$ cat config.mk
export PLATFORM = ihp-sg13g2
export DESIGN_NAME = sample_accumulator
export DESIGN_NICKNAME = d
export VERILOG_FILES = /design/src/rtl/sample_accumulator.sv
export SDC_FILE = /design/constraint.sdc
export NUM_CORES = 1
export LEC_CHECK = 0
export CELL_PAD_IN_SITES_DETAIL_PLACEMENT = 1
export CELL_PAD_IN_SITES_GLOBAL_PLACEMENT = 2
export CORE_AREA = 18 18 202 205
export DETAILED_ROUTE_END_ITERATION = 8
export DIE_AREA = 0 0 220 223
export DONT_BUFFER_PORTS = 1
export PLACE_DENSITY_LB_ADDON = 0.2
export SLEW_MARGIN = 5
export SYNTH_ARGS = -nofsm -noshare
export SYNTH_HDL_FRONTEND = slang
export SYNTH_SLANG_ARGS = --single-unit
$ cat constraint.sdc
create_clock -name clk -period 1.9 [get_ports clk]
set_input_delay 0.285 -clock clk [delete_from_list [all_inputs] [get_ports clk]]
set_output_delay 0.285 -clock clk [all_outputs]
set_load 0.02 [all_outputs]
$ cat src/rtl/sample_accumulator.sv
// sample_accumulator: sums each block of 2^DIV_LOG2 unsigned samples and
// presents the exact full-precision sum on a registered valid/ready output.
// Feeds the rounding divide-by-2^DIV_LOG2 stage directly (block averager).
module sample_accumulator #(
  parameter int unsigned DIV_LOG2   = 3,
  parameter int unsigned DATA_WIDTH = 32,
  parameter int unsigned SUM_WIDTH  = DATA_WIDTH + DIV_LOG2
) (
  input  logic                  clk,
  input  logic                  reset,
  input  logic                  clear,
  input  logic [DATA_WIDTH-1:0] din,
  input  logic                  din_valid,
  output logic                  din_ready,
  output logic [SUM_WIDTH-1:0]  dout,
  output logic                  dout_valid,
  input  logic                  dout_ready
);

  logic [SUM_WIDTH-1:0] acc;
  logic [DIV_LOG2-1:0]  cnt;
  logic [SUM_WIDTH-1:0] sum;
  logic                 last;
  logic                 accept;
  logic                 final_beat;
  logic                 out_take;

  // Beat bookkeeping and input-side flow control. Only the completing beat
  // needs output space; earlier beats of a block keep accumulating during a stall.
  always_comb begin
    last       = (cnt == '1);
    sum        = acc + SUM_WIDTH'(din);
    din_ready  = !clear && (!last || !dout_valid || dout_ready);
    accept     = din_valid && din_ready;
    final_beat = accept && last;
    out_take   = dout_valid && dout_ready;
  end

  // Running sum and in-block sample counter; clear discards the partial block.
  always_ff @(posedge clk or posedge reset) begin
    if (reset) begin
      acc <= '0;
      cnt <= '0;
    end else if (clear) begin
      acc <= '0;
      cnt <= '0;
    end else if (accept) begin
      if (last) begin
        acc <= '0;
        cnt <= '0;
      end else begin
        acc <= sum;
        cnt <= cnt + DIV_LOG2'(1);
      end
    end
  end

  // Output register: loads on the completing beat, drops valid only on a
  // handshake with no new sum arriving in the same cycle.
  always_ff @(posedge clk or posedge reset) begin
    if (reset) begin
      dout       <= '0;
      dout_valid <= 1'b0;
    end else if (final_beat) begin
      dout       <= sum;
      dout_valid <= 1'b1;
    end else if (out_take) begin
      dout_valid <= 1'b0;
    end
  end

endmodule

# After elaboration in Yosys (flattened, before gate mapping)
# Index checks and enable logic that the tools add are counted.
op_classes:
  div: 0
  n_addsub: 2
  n_bitwise: 0
  reduce_logical: 11
  multipliers: 0
  n_lt_le_gt_ge: 0
  mux: 8
  eq_ne: 1
  n_shift: 0
ops:
  columns: ["op", "n"]
  rows:
  - ["$mux W35", 3]
  - ["$add A35 B32 Y35", 1]
  - ["$mux W3", 3]
  - ["$logic_and A1 B1 Y1", 4]
  - ["$reduce_bool A2 Y1", 2]
  - ["$add A3 B1 Y3 const B", 1]
  - ["$eq A3 B3 Y1 const B", 1]
  - ["$logic_not A1 Y1", 3]
  - ["$logic_or A1 B1 Y1", 2]
  - ["$mux W1", 2]
word_totals:
  latch_bits: 0
  memories: 0
  inputBits: 37
  ff_bits: 74
  mem_bits_rw: 0
  romBits: 0

# Logic depth before layout (Yosys ltp)
# Gate-level depths: netlist of run 1.
depth:
  word_depth: 8
  mapped_depth: 14

# Least setup slack after synthesis of run 1
# Ideal clock, no wire load.
synth_path:
  kind: "in2reg"
  startpoint: "input din[6]"
  endpoint: "register dout[28]"
  path_buffers: 2
  t_arrival_ps: 1944
  slack_ps: -172
  setup_ps: 128
  t_required_ps: 1772
  path_stages: 13
  cell_sequence: "buf_4 -> o21ai_1 -> a221oi_1 -> buf_2 -> nand3_1 -> nor3_1 -> o21ai_1 -> a221oi_1 -> nor4_2 -> a221oi_1 -> o21ai_1 -> xnor2_1 -> o21ai_1"
synth_via:
  elab_chain_len: 1
synth_rtl:
  columns: ["item", "line", "rtl"]
  rows:
  - ["start, declared", "12", "input logic [DATA_WIDTH-1:0] din,"]
  - ["$add A35 B32 Y35", "32", "sum = acc + SUM_WIDTH'(din);"]
  - ["end signal, assigned", "65", "dout <= sum;"]
  - ["end, declared", "15", "output logic [SUM_WIDTH-1:0] dout,"]
# Every way passes these cells.
# A chain may end at the register's enable or synchronous reset.

# Final worst setup path of run 1
layout_path:
  startpoint: "register acc[1]"
  endpoint: "register dout[28]"
layout_via:
  elab_chain_len: 1
layout_rtl:
  columns: ["item", "line", "rtl"]
  rows:
  - ["start, declared", "20", "logic [SUM_WIDTH-1:0] acc;"]
  - ["start signal, assigned", "52", "acc <= sum;"]
  - ["$add A35 B32 Y35", "32", null]
# Every way passes these cells.

==> flow_metrics.py, run 1 <==
metrics = {
    "drt": {
        "first_pass_iters": 4,
        "drtIter0Drc": 247,
        "vias": 5148,
        "wirelength_mm": 23.9,
        "antenna_left": 0,
        "routedWlPerCell_microns": 28.5,
        "vias_per_cell": 6.13,
        "remaining_drc_errors": 0,
    },
    "floorplan": {
        "ios": 74,
        "die_w_microns": 220,
        "n_tap_cell": 0,
        "fp.dieH_microns": 223,
        "dieArea_sq_um": 49100,
        "rows": 49,
        "core_area_sq_um": 34000,
        "initial_core_util": 0.283,
    },
    "cts": {
        "cts.clk_slew.worst_paths_ps": 30,
        "cts_buffer_depth": 2,
        "cts_buffers": 17,
        "htree_levels": 4,
        "insertion_delay_ps": 310,
        "clock-sinks": 74,
        "cts_tree": "built",
        "root_buffer": "buf_8",
    },
    "global_route": {
        "grt_pass1_wl_mm": 37.0,
        "grt_antenna_before_repair": 0,
        "grt_pass1_vias": 5365,
        "grt_usage": 0.0666,
        "grt_max_degree": 17,
        "grt_overflow_total": 0,
    },
    "sta": {
        "rsz0062_at_grt": "yes",
        "period_needed_ps": 2140,
        "drv_fanout": 1,
        "slew_viol_final": 0,
        "finalSetupViolations": 35,
        "clock_skew_ps": 23.7,
        "relSlewSlack": 0.872,
        "setup_ws_ps": -245,
        "tightest_slew_ps": 321,
        "hold_viol": 0,
        "fmax_ghz": 0.466,
        "post-route-period-util": 1.13,
    },
    "final_layout": {
        "design_area_sq_um": 11500,
        "fin_util": 0.340,
        "regArea_sq_um": 3630,
        "fill_cells": 2520,
        "multi_input_area_sq_um": 5450,
        "antenna-diode-count": 0,
        "area_growth_pct": 20.0,
        "drive_gt1_frac": 0.0952,
        "fin_nets": 873,
    },
    "placed_design": {
        "portBuffers": 0,
        "dp_hpwl_mm": 18.3,
        "place_congestion": 0.475,
        "placement.cell_area_sq_um": 10200,
    },
    "setup_path": {
        "r2r_setup_slack_ps": -240,
        "crit_start": "acc[1]$_DFFE_PP0P_",
        "critPathMaxFanout": 4,
        "required_ps": 2080,
        "worstReg2RegEnd": "dout[28]$_DFFE_PP0P_",
        "worstPathArrival_ps": 2320,
        "reg2reg_depth": 15,
        "crit_end": "dout[28]$_DFFE_PP0P_",
        "startpoint_type": "register",
        "critPathKind": "reg2reg",
        "r2r_start": "acc[1]$_DFFE_PP0P_",
        "crit_path_end_kind": "register",
    },
    "pwr": {
        "p_leak_nw": 1380,
        "irDropWorstVdd_v": 0.00540,
        "p_per_area_nw_per_um2": 477,
    },
    "yosys": {
        "ys_top_cells_by_area": "dfrbpq_1 (38%), o21ai_1 (9.7%), nand2_1 (6.2%)",
        "ys.flop_type": "dfrbpq_1",
        "synth_cell_types": 31,
        "ys_ff_latch": 74,
        "syn_area_per_cell_sq_um": 13.9,
        "synth_area_sq_um": 9620,
        "ys_seq_area_frac": 0.377,
        "yosysWarnings": 1,
        "synth_largest_area_cell": "dfrbpq_1",
        "yosys.area.top_type_share": 0.377,
        "synthesis.instances": 692,
        "synth_fp_nets": 729,
    },
    "job": {
        "maxCapViolCount": 0,
    },
    "status": {
        "outcome": "finished with violations",
        "violations": "fanout limit, setup timing",
    },
    "hold_path": {
        "min_path_type": "in2reg",
    },
}
[worst max-delay path, cell delays in order (launching register included)]
cell and delay [ps]:
dfrbpq_2 200, a22oi_1 80, buf_1 100, o21ai_1 120, a22oi_1 140, o21ai_1 140
nand4_1 170, a221oi_1 230, buf_2 140, buf_2 80, nor4_2 40, a221oi_1 180
o21ai_1 120, buf_1 90, xnor2_1 100, o21ai_1 90
[flip-flops by register name, summed over array words and instances, names as in the netlist]
register and count:
acc 35, cnt 3, dout 35, dout_valid 1
[layout by cell type (no fill, tap or decap), drive strengths merged, types with 16 or more instances in the layout]
cell    instances
buf           203
nand3          22
nor2           40
xor2           27
a21o           33
dfrbpq         74
inv            35
a21oi          31
xnor2          40
or2            16
and2           16
o21ai         103
nor3           36
nand2          82
[synthesized netlist by cell type (16+ instances only)]
master / count
o21ai_1: 103
nand2_1: 82
dfrbpq_1: 74
buf_1: 46
nor2_1: 40
xnor2_1: 40
nor3_1: 35
a21o_1: 33
a21oi_1: 31
inv_1: 29
xor2_1: 27
nand3_1: 22
and2_1: 16
or2_1: 16
[metal layers]
| layer | vias to the layer above | global-route usage | routed length, microns |
|---|---|---|---|
| Metal1 | 2724 | - | - |
| Metal2 | 2350 | 0.167 | 12900 |
| Metal3 | 72 | 0.106 | 10700 |
| Metal4 | 2 | 0.0000912 | 344 |
| Metal5 | - | 0 | 6 |
[cells by family (layout without fill, tap and decap cells)]
kind of cell	Yosys count	after routing	synth area share
simple gates	270	270	0.248
mux	6	6	0.0113
compound gates	185	185	0.194
xor+xnor	67	67	0.101
buf+inv	90	238	0.0685
flops	74	74	0.377
[timing repair]
action / 4_1_cts / 5_1_grt
setup buffers: 49 / 17
gates resized for setup: 21 / 21
hold buffers: 0 / 0
pin swaps: 43 / 49
gates cloned: 0 / 0
endpoints found under the setup margin: 36 / 52
[through the flow]
stage / hold WS (ps) / total power, mW / setup slack [ps] / TNS (ps) / cells
after detailed placement: 322 / 3.53 / -355 / -8120 / 770
after floorplan: 290 / 3.21 / -68.9 / -196 / 692
after CTS: 14.1 / 5.53 / -214 / -4030 / 841
after global routing: 13.0 / 5.80 / -479 / -15130 / 840
after global placement: 310 / 3.50 / -329 / -7110 / 770
final: 40.9 / 5.51 / -245 / -5260 / 840
[worst min-delay path by stage]
stage	startpoint	end	slack, ps	cells past startpoint
2_1_floorplan	acc[19]$_DFFE_PP0P_	acc[19]$_DFFE_PP0P_	290	2
3_3_place_gp	acc[19]$_DFFE_PP0P_	acc[19]$_DFFE_PP0P_	310	2
3_5_place_dp	cnt[2]$_DFFE_PP0P_	cnt[2]$_DFFE_PP0P_	320	2
4_1_cts	clear	cnt[2]$_DFFE_PP0P_	10	1
5_1_grt	clear	cnt[1]$_DFFE_PP0P_	10	1
6_report	clear	cnt[2]$_DFFE_PP0P_	40	1
[final cells by class]
class	instances	area share
Clock inverter	6	0.00283
Multi-Input combinational cell	528	0.472
Inverter	29	0.0137
Timing Repair Buffer	186	0.132
Clock buffer	17	0.0649
Sequential cell	74	0.315
[where the power goes]
group | switching (mW) | total [mW] | internal (mW)
Sequential | 0.0948 | 2.38 | 2.29
Clock | 0.592 | 1.86 | 1.27
Combinational | 0.669 | 1.27 | 0.597
(Power assumes the default switching activity.)
==> run 2: changes to the inputs <==
==> constraint.sdc (replaced) <==
create_clock -name clk -period 2.7 [get_ports clk]
set_input_delay 0.405 -clock clk [delete_from_list [all_inputs] [get_ports clk]]
set_output_delay 0.405 -clock clk [all_outputs]
set_load 0.02 [all_outputs]
==> run 2 against run 1 <==
The flow finishes with violations (fanout limit); wire length shrank 7.4%; register-to-register slack gained 580 ps; clock power down 30%; sequential share of layout area increased by 3.8 points; flip-flop and latch count stayed put; power is 33% lower; fmax shrank 9.4%; critical path type unchanged; largest cell class unchanged.
==> flow_metrics.py, run 2 (synthesis gave the netlist of run 1 again) <==
metrics = {
    "cts": {
        "insertion_delay_ps": 300,
        "cts.clk_slew.worst_paths_ps": 30,
        "cts_buffers": 17,
        "cts_tree": "built",
        "cts_hold_buf": 0,
        "cts_setup_buffers": 0,
        "clock-sinks": 74,
        "htree_levels": 4,
        "ctsResizeCount": 0,
        "root_buffer": "buf_8",
        "cts_buffer_depth": 2,
    },
    "global_route": {
        "grt_pass1_vias": 4922,
        "grt_usage": 0.0613,
        "grt_antenna_before_repair": 0,
        "busiest_layer": "Metal2",
        "grt_overflow_total": 0,
        "grt_use_metal2": 0.154,
        "metal3_usage": 0.0976,
        "grt_pass1_wl_mm": 34.2,
        "grt_max_degree": 17,
        "use_metal4": 0,
    },
    "sta": {
        "hold_viol": 0,
        "drv_fanout": 1,
        "clock_skew_ps": 3.05,
        "tightest_slew_ps": 457,
        "slew_viol_final": 0,
        "rsz0062_at_grt": "no",
        "period_needed_ps": 2370,
        "finalSetupViolations": 0,
        "post-route-period-util": 0.877,
        "fmax_ghz": 0.422,
        "relSlewSlack": 0.818,
        "fin_setup_tns_ps": 0,
    },
    "hold_path": {
        "min_path_type": "in2reg",
        "holdCritStartpoint": "clear",
        "whs_endpoint": "cnt[2]$_DFFE_PP0P_",
        "whs_path_depth": 1,
    },
    "final_layout": {
        "top_regs": "acc: 35 flops, dout: 35 flops, cnt: 3 flops",
        "design_area_sq_um": 10300,
        "fin_nets": 739,
        "layout_common_cells": "o21ai_1 (103), nand2_1 (82), dfrbpq_1 (74)",
        "antenna-diode-count": 0,
        "fill_cells": 2506,
        "final_common_cell": "o21ai_1",
        "area_growth_pct": 6.88,
        "drive_gt1_frac": 0.0312,
    },
    "drt": {
        "vias": 4693,
        "antenna_left": 0,
        "remaining_drc_errors": 0,
        "routedWlPerCell_microns": 31.4,
        "first_pass_iters": 4,
        "drtIter0Drc": 150,
        "wirelength_mm": 22.1,
        "vias_per_cell": 6.65,
    },
    "setup_path": {
        "path_cells": "buf_1, a21oi_1, a22oi_1, nor4_1, a21oi_1, nand4_1, a221oi_1, nor4_2, a221oi_1, o21ai_1, xnor2_1, o21ai_1",
        "cpPeakStageDelay_ps": 310,
        "crit_path_end_kind": "register",
        "critPathMaxFanout": 7,
        "startpoint_type": "register",
        "worstReg2RegEnd": "dout[28]$_DFFE_PP0P_",
        "crit_family": "compound AO/OA/AOI/OAI gates",
        "critPathSlowestCell": "a221oi_1",
        "cp_num_buf_inv": 1,
        "required_ps": 2870,
        "reg2reg_depth": 12,
        "r2r_setup_slack_ps": 330,
        "r2r_start": "acc[6]$_DFFE_PP0P_",
        "critPathKind": "reg2reg",
        "worstPathArrival_ps": 2540,
    },
    "job": {
        "maxCapViolCount": 0,
    },
    "status": {
        "outcome": "finished with violations",
        "violations": "fanout limit",
    },
    "placed_design": {
        "place_congestion": 0.477,
        "placement.cell_area_sq_um": 9500,
        "portBuffers": 0,
        "dp_hpwl_mm": 17.3,
    },
    "pwr": {
        "p_per_area_nw_per_um2": 357,
        "irDropWorstVdd_v": 0.00759,
        "p_leak_nw": 1460,
    },
    "floorplan": {
        "ios": 74,
        "dieArea_sq_um": 49100,
        "core_area_sq_um": 34000,
        "rows": 49,
        "n_tap_cell": 0,
        "fp.dieH_microns": 223,
        "initial_core_util": 0.283,
        "die_w_microns": 220,
    },
}
==> run 2: changes by cell type in the layout (fill, tap and decap cells not counted), moves of 7 or more <==
cell and change:
a21oi_2 -11, buf_8 -7, buf_1 -102, a21oi_1 +11, buf_2 -22
==> run 2: how the worst max path moves through the flow <==
stage / startpoint / end / cells past startpoint
finish: acc[6]$_DFFE_PP0P_ / dout[28]$_DFFE_PP0P_ / 12
global route: acc[0]$_DFFE_PP0P_ / dout[28]$_DFFE_PP0P_ / 11
CTS: acc[7]$_DFFE_PP0P_ / dout[28]$_DFFE_PP0P_ / 12
detailed placement: din[0] / dout[28]$_DFFE_PP0P_ / 11
global placement: din[0] / dout[28]$_DFFE_PP0P_ / 11
floorplan: din[6] / dout[28]$_DFFE_PP0P_ / 13
==> run 2: area by class of cell <==
cell class / count / area, sq um / share of cell area
clock buffers: 17 / 749 / 0.0729
clock inverters: 6 / 32.7 / 0.00318
inverters: 29 / 158 / 0.0154
multi-input cells: 528 / 5340 / 0.519
flip-flops and latches: 74 / 3630 / 0.353
repair buffers: 52 / 381 / 0.0371
==> run 2: metal layers <==
metal | part of all wire | wire length, microns
Metal3 | 0.45 | 9860
Metal4 | 0.0041 | 91
Metal2 | 0.55 | 12200
Metal5 | 0 | 0
==> run 2: power breakdown <==
| group | switching [mW] | internal, mW |
|---|---|---|
| clock | 0.415 | 0.893 |
| sequential | 0.0854 | 1.61 |
| combinational | 0.392 | 0.277 |
==> run 2: stage by stage <==
step / utilization / hold WS (ps) / std cells / setup WS, ps / total power [mW]
floorplan: - / 290 / 692 / 508 / 2.25
global placement: 0.280 / 307 / 683 / 283 / 2.36
detailed placement: 0.280 / 312 / 683 / 187 / 2.38
CTS: 0.303 / 124 / 706 / 272 / 3.72
global route: 0.303 / 125 / 706 / 48.7 / 3.85
finish: 0.303 / 158 / 706 / 333 / 3.67
==> run 2: worst reg2reg max path, stage by stage (launching register included) <==
cell and delay [ps]:
dfrbpq_1 260, buf_1 170, a21oi_1 130, a22oi_1 170, nor4_1 70, a21oi_1 110
nand4_1 180, a221oi_1 280, nor4_2 120, a221oi_1 310, o21ai_1 230, xnor2_1 140
o21ai_1 90
==> run 3: changes to the inputs <==
--- a/config.mk
+++ b/config.mk
@@ -7,9 +7,9 @@
 export LEC_CHECK = 0
 export CELL_PAD_IN_SITES_DETAIL_PLACEMENT = 1
 export CELL_PAD_IN_SITES_GLOBAL_PLACEMENT = 2
-export CORE_AREA = 18 18 202 205
+export CORE_AREA = 18 18 167 170
 export DETAILED_ROUTE_END_ITERATION = 8
-export DIE_AREA = 0 0 220 223
+export DIE_AREA = 0 0 185 188
 export DONT_BUFFER_PORTS = 1
 export PLACE_DENSITY_LB_ADDON = 0.2
 export SLEW_MARGIN = 5
==> run 3 against run 2 <==
Core utilization rose by 17 points; combinational power barely moved; power fell by 0.60%; final area barely moved; clock power barely moved; largest cell class unchanged; clock skew rose by 3.2 ps; register-to-register slack got worse by 60 ps; via count rose by 1.2%; final cell count rose by 0.14%; worst hold slack got worse by 1.8 ps; wire length fell by 7.1%; the run still ends with fanout limit unresolved; critical path depth did not move; highest routed layer is now Metal5.
==> flow_metrics.py, run 3 (synthesis gave the netlist of run 1 again) <==
metrics = {
    "sta": {
        "relSlewSlack": 0.825,
        "fmax_ghz": 0.411,
        "post-route-period-util": 0.901,
        "clock_skew_ps": 6.20,
        "hold_viol": 0,
        "fin_setup_tns_ps": 0,
        "finalSetupViolations": 0,
        "period_needed_ps": 2430,
        "hold_slack_ps": 156,
        "tightest_slew_ps": 438,
        "drv_fanout": 1,
        "slew_viol_final": 0,
        "rsz0062_at_grt": "no",
    },
    "drt": {
        "metal4_length_microns": 279,
        "drtIter0Drc": 220,
        "routedWlPerCell_microns": 29.1,
        "metal3_length_mm": 9.24,
        "metal2_length_mm": 11.0,
        "antenna_left": 0,
        "remaining_drc_errors": 0,
        "wirelength_mm": 20.6,
        "vias_per_cell": 6.71,
        "first_pass_iters": 4,
        "vias": 4747,
    },
    "setup_path": {
        "critPathMaxFanout": 8,
        "critPathKind": "reg2reg",
        "worstPathArrival_ps": 2600,
        "startpoint_type": "register",
        "required_ps": 2870,
        "crit_path_end_kind": "register",
    },
    "pwr": {
        "p_leak_nw": 708,
        "p_per_area_nw_per_um2": 355,
        "irDropWorstVdd_v": 0.00852,
    },
    "placed_design": {
        "place_congestion": 0.485,
        "portBuffers": 0,
        "placement.cell_area_sq_um": 9510,
        "dp_hpwl_mm": 16.2,
    },
    "floorplan": {
        "core_area_sq_um": 21900,
        "ios": 74,
        "n_tap_cell": 0,
        "dieArea_sq_um": 34800,
        "initial_core_util": 0.440,
        "fp.dieH_microns": 188,
        "die_w_microns": 185,
        "rows": 39,
    },
    "cts": {
        "htree_levels": 4,
        "root_buffer": "buf_8",
        "cts.clk_slew.worst_paths_ps": 30,
        "cts_buffers": 17,
        "insertion_delay_ps": 300,
        "cts_tree": "built",
        "ctsResizeCount": 0,
        "cts_hold_buf": 0,
        "cts_setup_buffers": 0,
        "clock-sinks": 74,
        "cts_buffer_depth": 2,
    },
    "final_layout": {
        "final_common_cell": "o21ai_1",
        "drive_gt1_frac": 0.0311,
        "area_growth_pct": 6.96,
        "design_area_sq_um": 10300,
        "layout_common_cells": "o21ai_1 (103), nand2_1 (82), dfrbpq_1 (74)",
        "antenna-diode-count": 0,
        "fin_nets": 740,
        "top_regs": "acc: 35 flops, dout: 35 flops, cnt: 3 flops",
    },
    "global_route": {
        "busiest_layer": "Metal2",
        "grt_usage": 0.0814,
        "grt_antenna_before_repair": 0,
        "grt_pass1_vias": 4843,
        "grt_pass1_wl_mm": 32.7,
        "grt_overflow_total": 0,
        "grt_max_degree": 17,
        "grt_use_metal2": 0.198,
        "metal3_usage": 0.133,
        "use_metal4": 0.000126,
    },
    "job": {
        "maxCapViolCount": 0,
    },
    "hold_path": {
        "min_path_type": "in2reg",
    },
    "status": {
        "outcome": "finished with violations",
        "violations": "fanout limit",
    },
}
==> run 3: path summary, 6_finish.rpt <==
| path | from | end | slack [ps] | cells after the start |
|---|---|---|---|---|
| hold / removal | clear | cnt[2]$_DFFE_PP0P_ | 160 | 1 |
| hold reg to reg | acc[19]$_DFFE_PP0P_ | acc[19]$_DFFE_PP0P_ | 330 | 2 |
| min in group asynchronous | reset | dout[32]$_DFFE_PP0P_ | 490 | 1 |
| setup / recovery | acc[7]$_DFFE_PP0P_ | dout[28]$_DFFE_PP0P_ | 270 | 12 |
| setup reg to reg | acc[7]$_DFFE_PP0P_ | dout[28]$_DFFE_PP0P_ | 270 | 12 |
| max in group asynchronous | reset | acc[16]$_DFFE_PP0P_ | 1530 | 4 |
==> run 3: layout make-up <==
| cell class | count | area (sq um) |
|---|---|---|
| sequential | 74 | 3630 |
| clock inverter | 6 | 32.7 |
| timing repair buffer | 53 | 388 |
| fill | 1547 | 11600 |
| clock buffer | 17 | 749 |
| inverter | 29 | 158 |
| multi-input combinational | 528 | 5340 |
==> run 3: critical path: stages (launching register included) <==
cell	delay (ps)
dfrbpq_1	260
nor3_1	90
a221oi_1	290
buf_1	160
inv_1	40
a21oi_1	110
nand4_1	180
a221oi_1	280
nor4_2	120
a221oi_1	320
o21ai_1	230
xnor2_1	140
o21ai_1	90
==> run 3: routing by layer <==
metal | vias to the layer above | part of all wire
Metal1 | 2452 | -
Metal2 | 2229 | 0.54
Metal3 | 62 | 0.45
Metal4 | 4 | 0.014
Metal5 | - | 0.00083
==> run 3: per-stage QoR <==
step	setup WS (ps)	instances	power [mW]	utilization
2_1_floorplan	508	692	2.25	-
3_3_place_gp	277	684	2.35	0.435
3_5_place_dp	135	684	2.37	0.435
4_1_cts	247	707	3.67	0.471
5_1_grt	6.63	707	3.81	0.471
6_report	269	707	3.65	0.471
==> run 3: report_power, final <==
group / internal (mW) / total [mW] / switching, mW
Sequential: 1.61 / 1.69 / 0.0845
Combinational: 0.276 / 0.672 / 0.396
Clock: 0.893 / 1.29 / 0.392
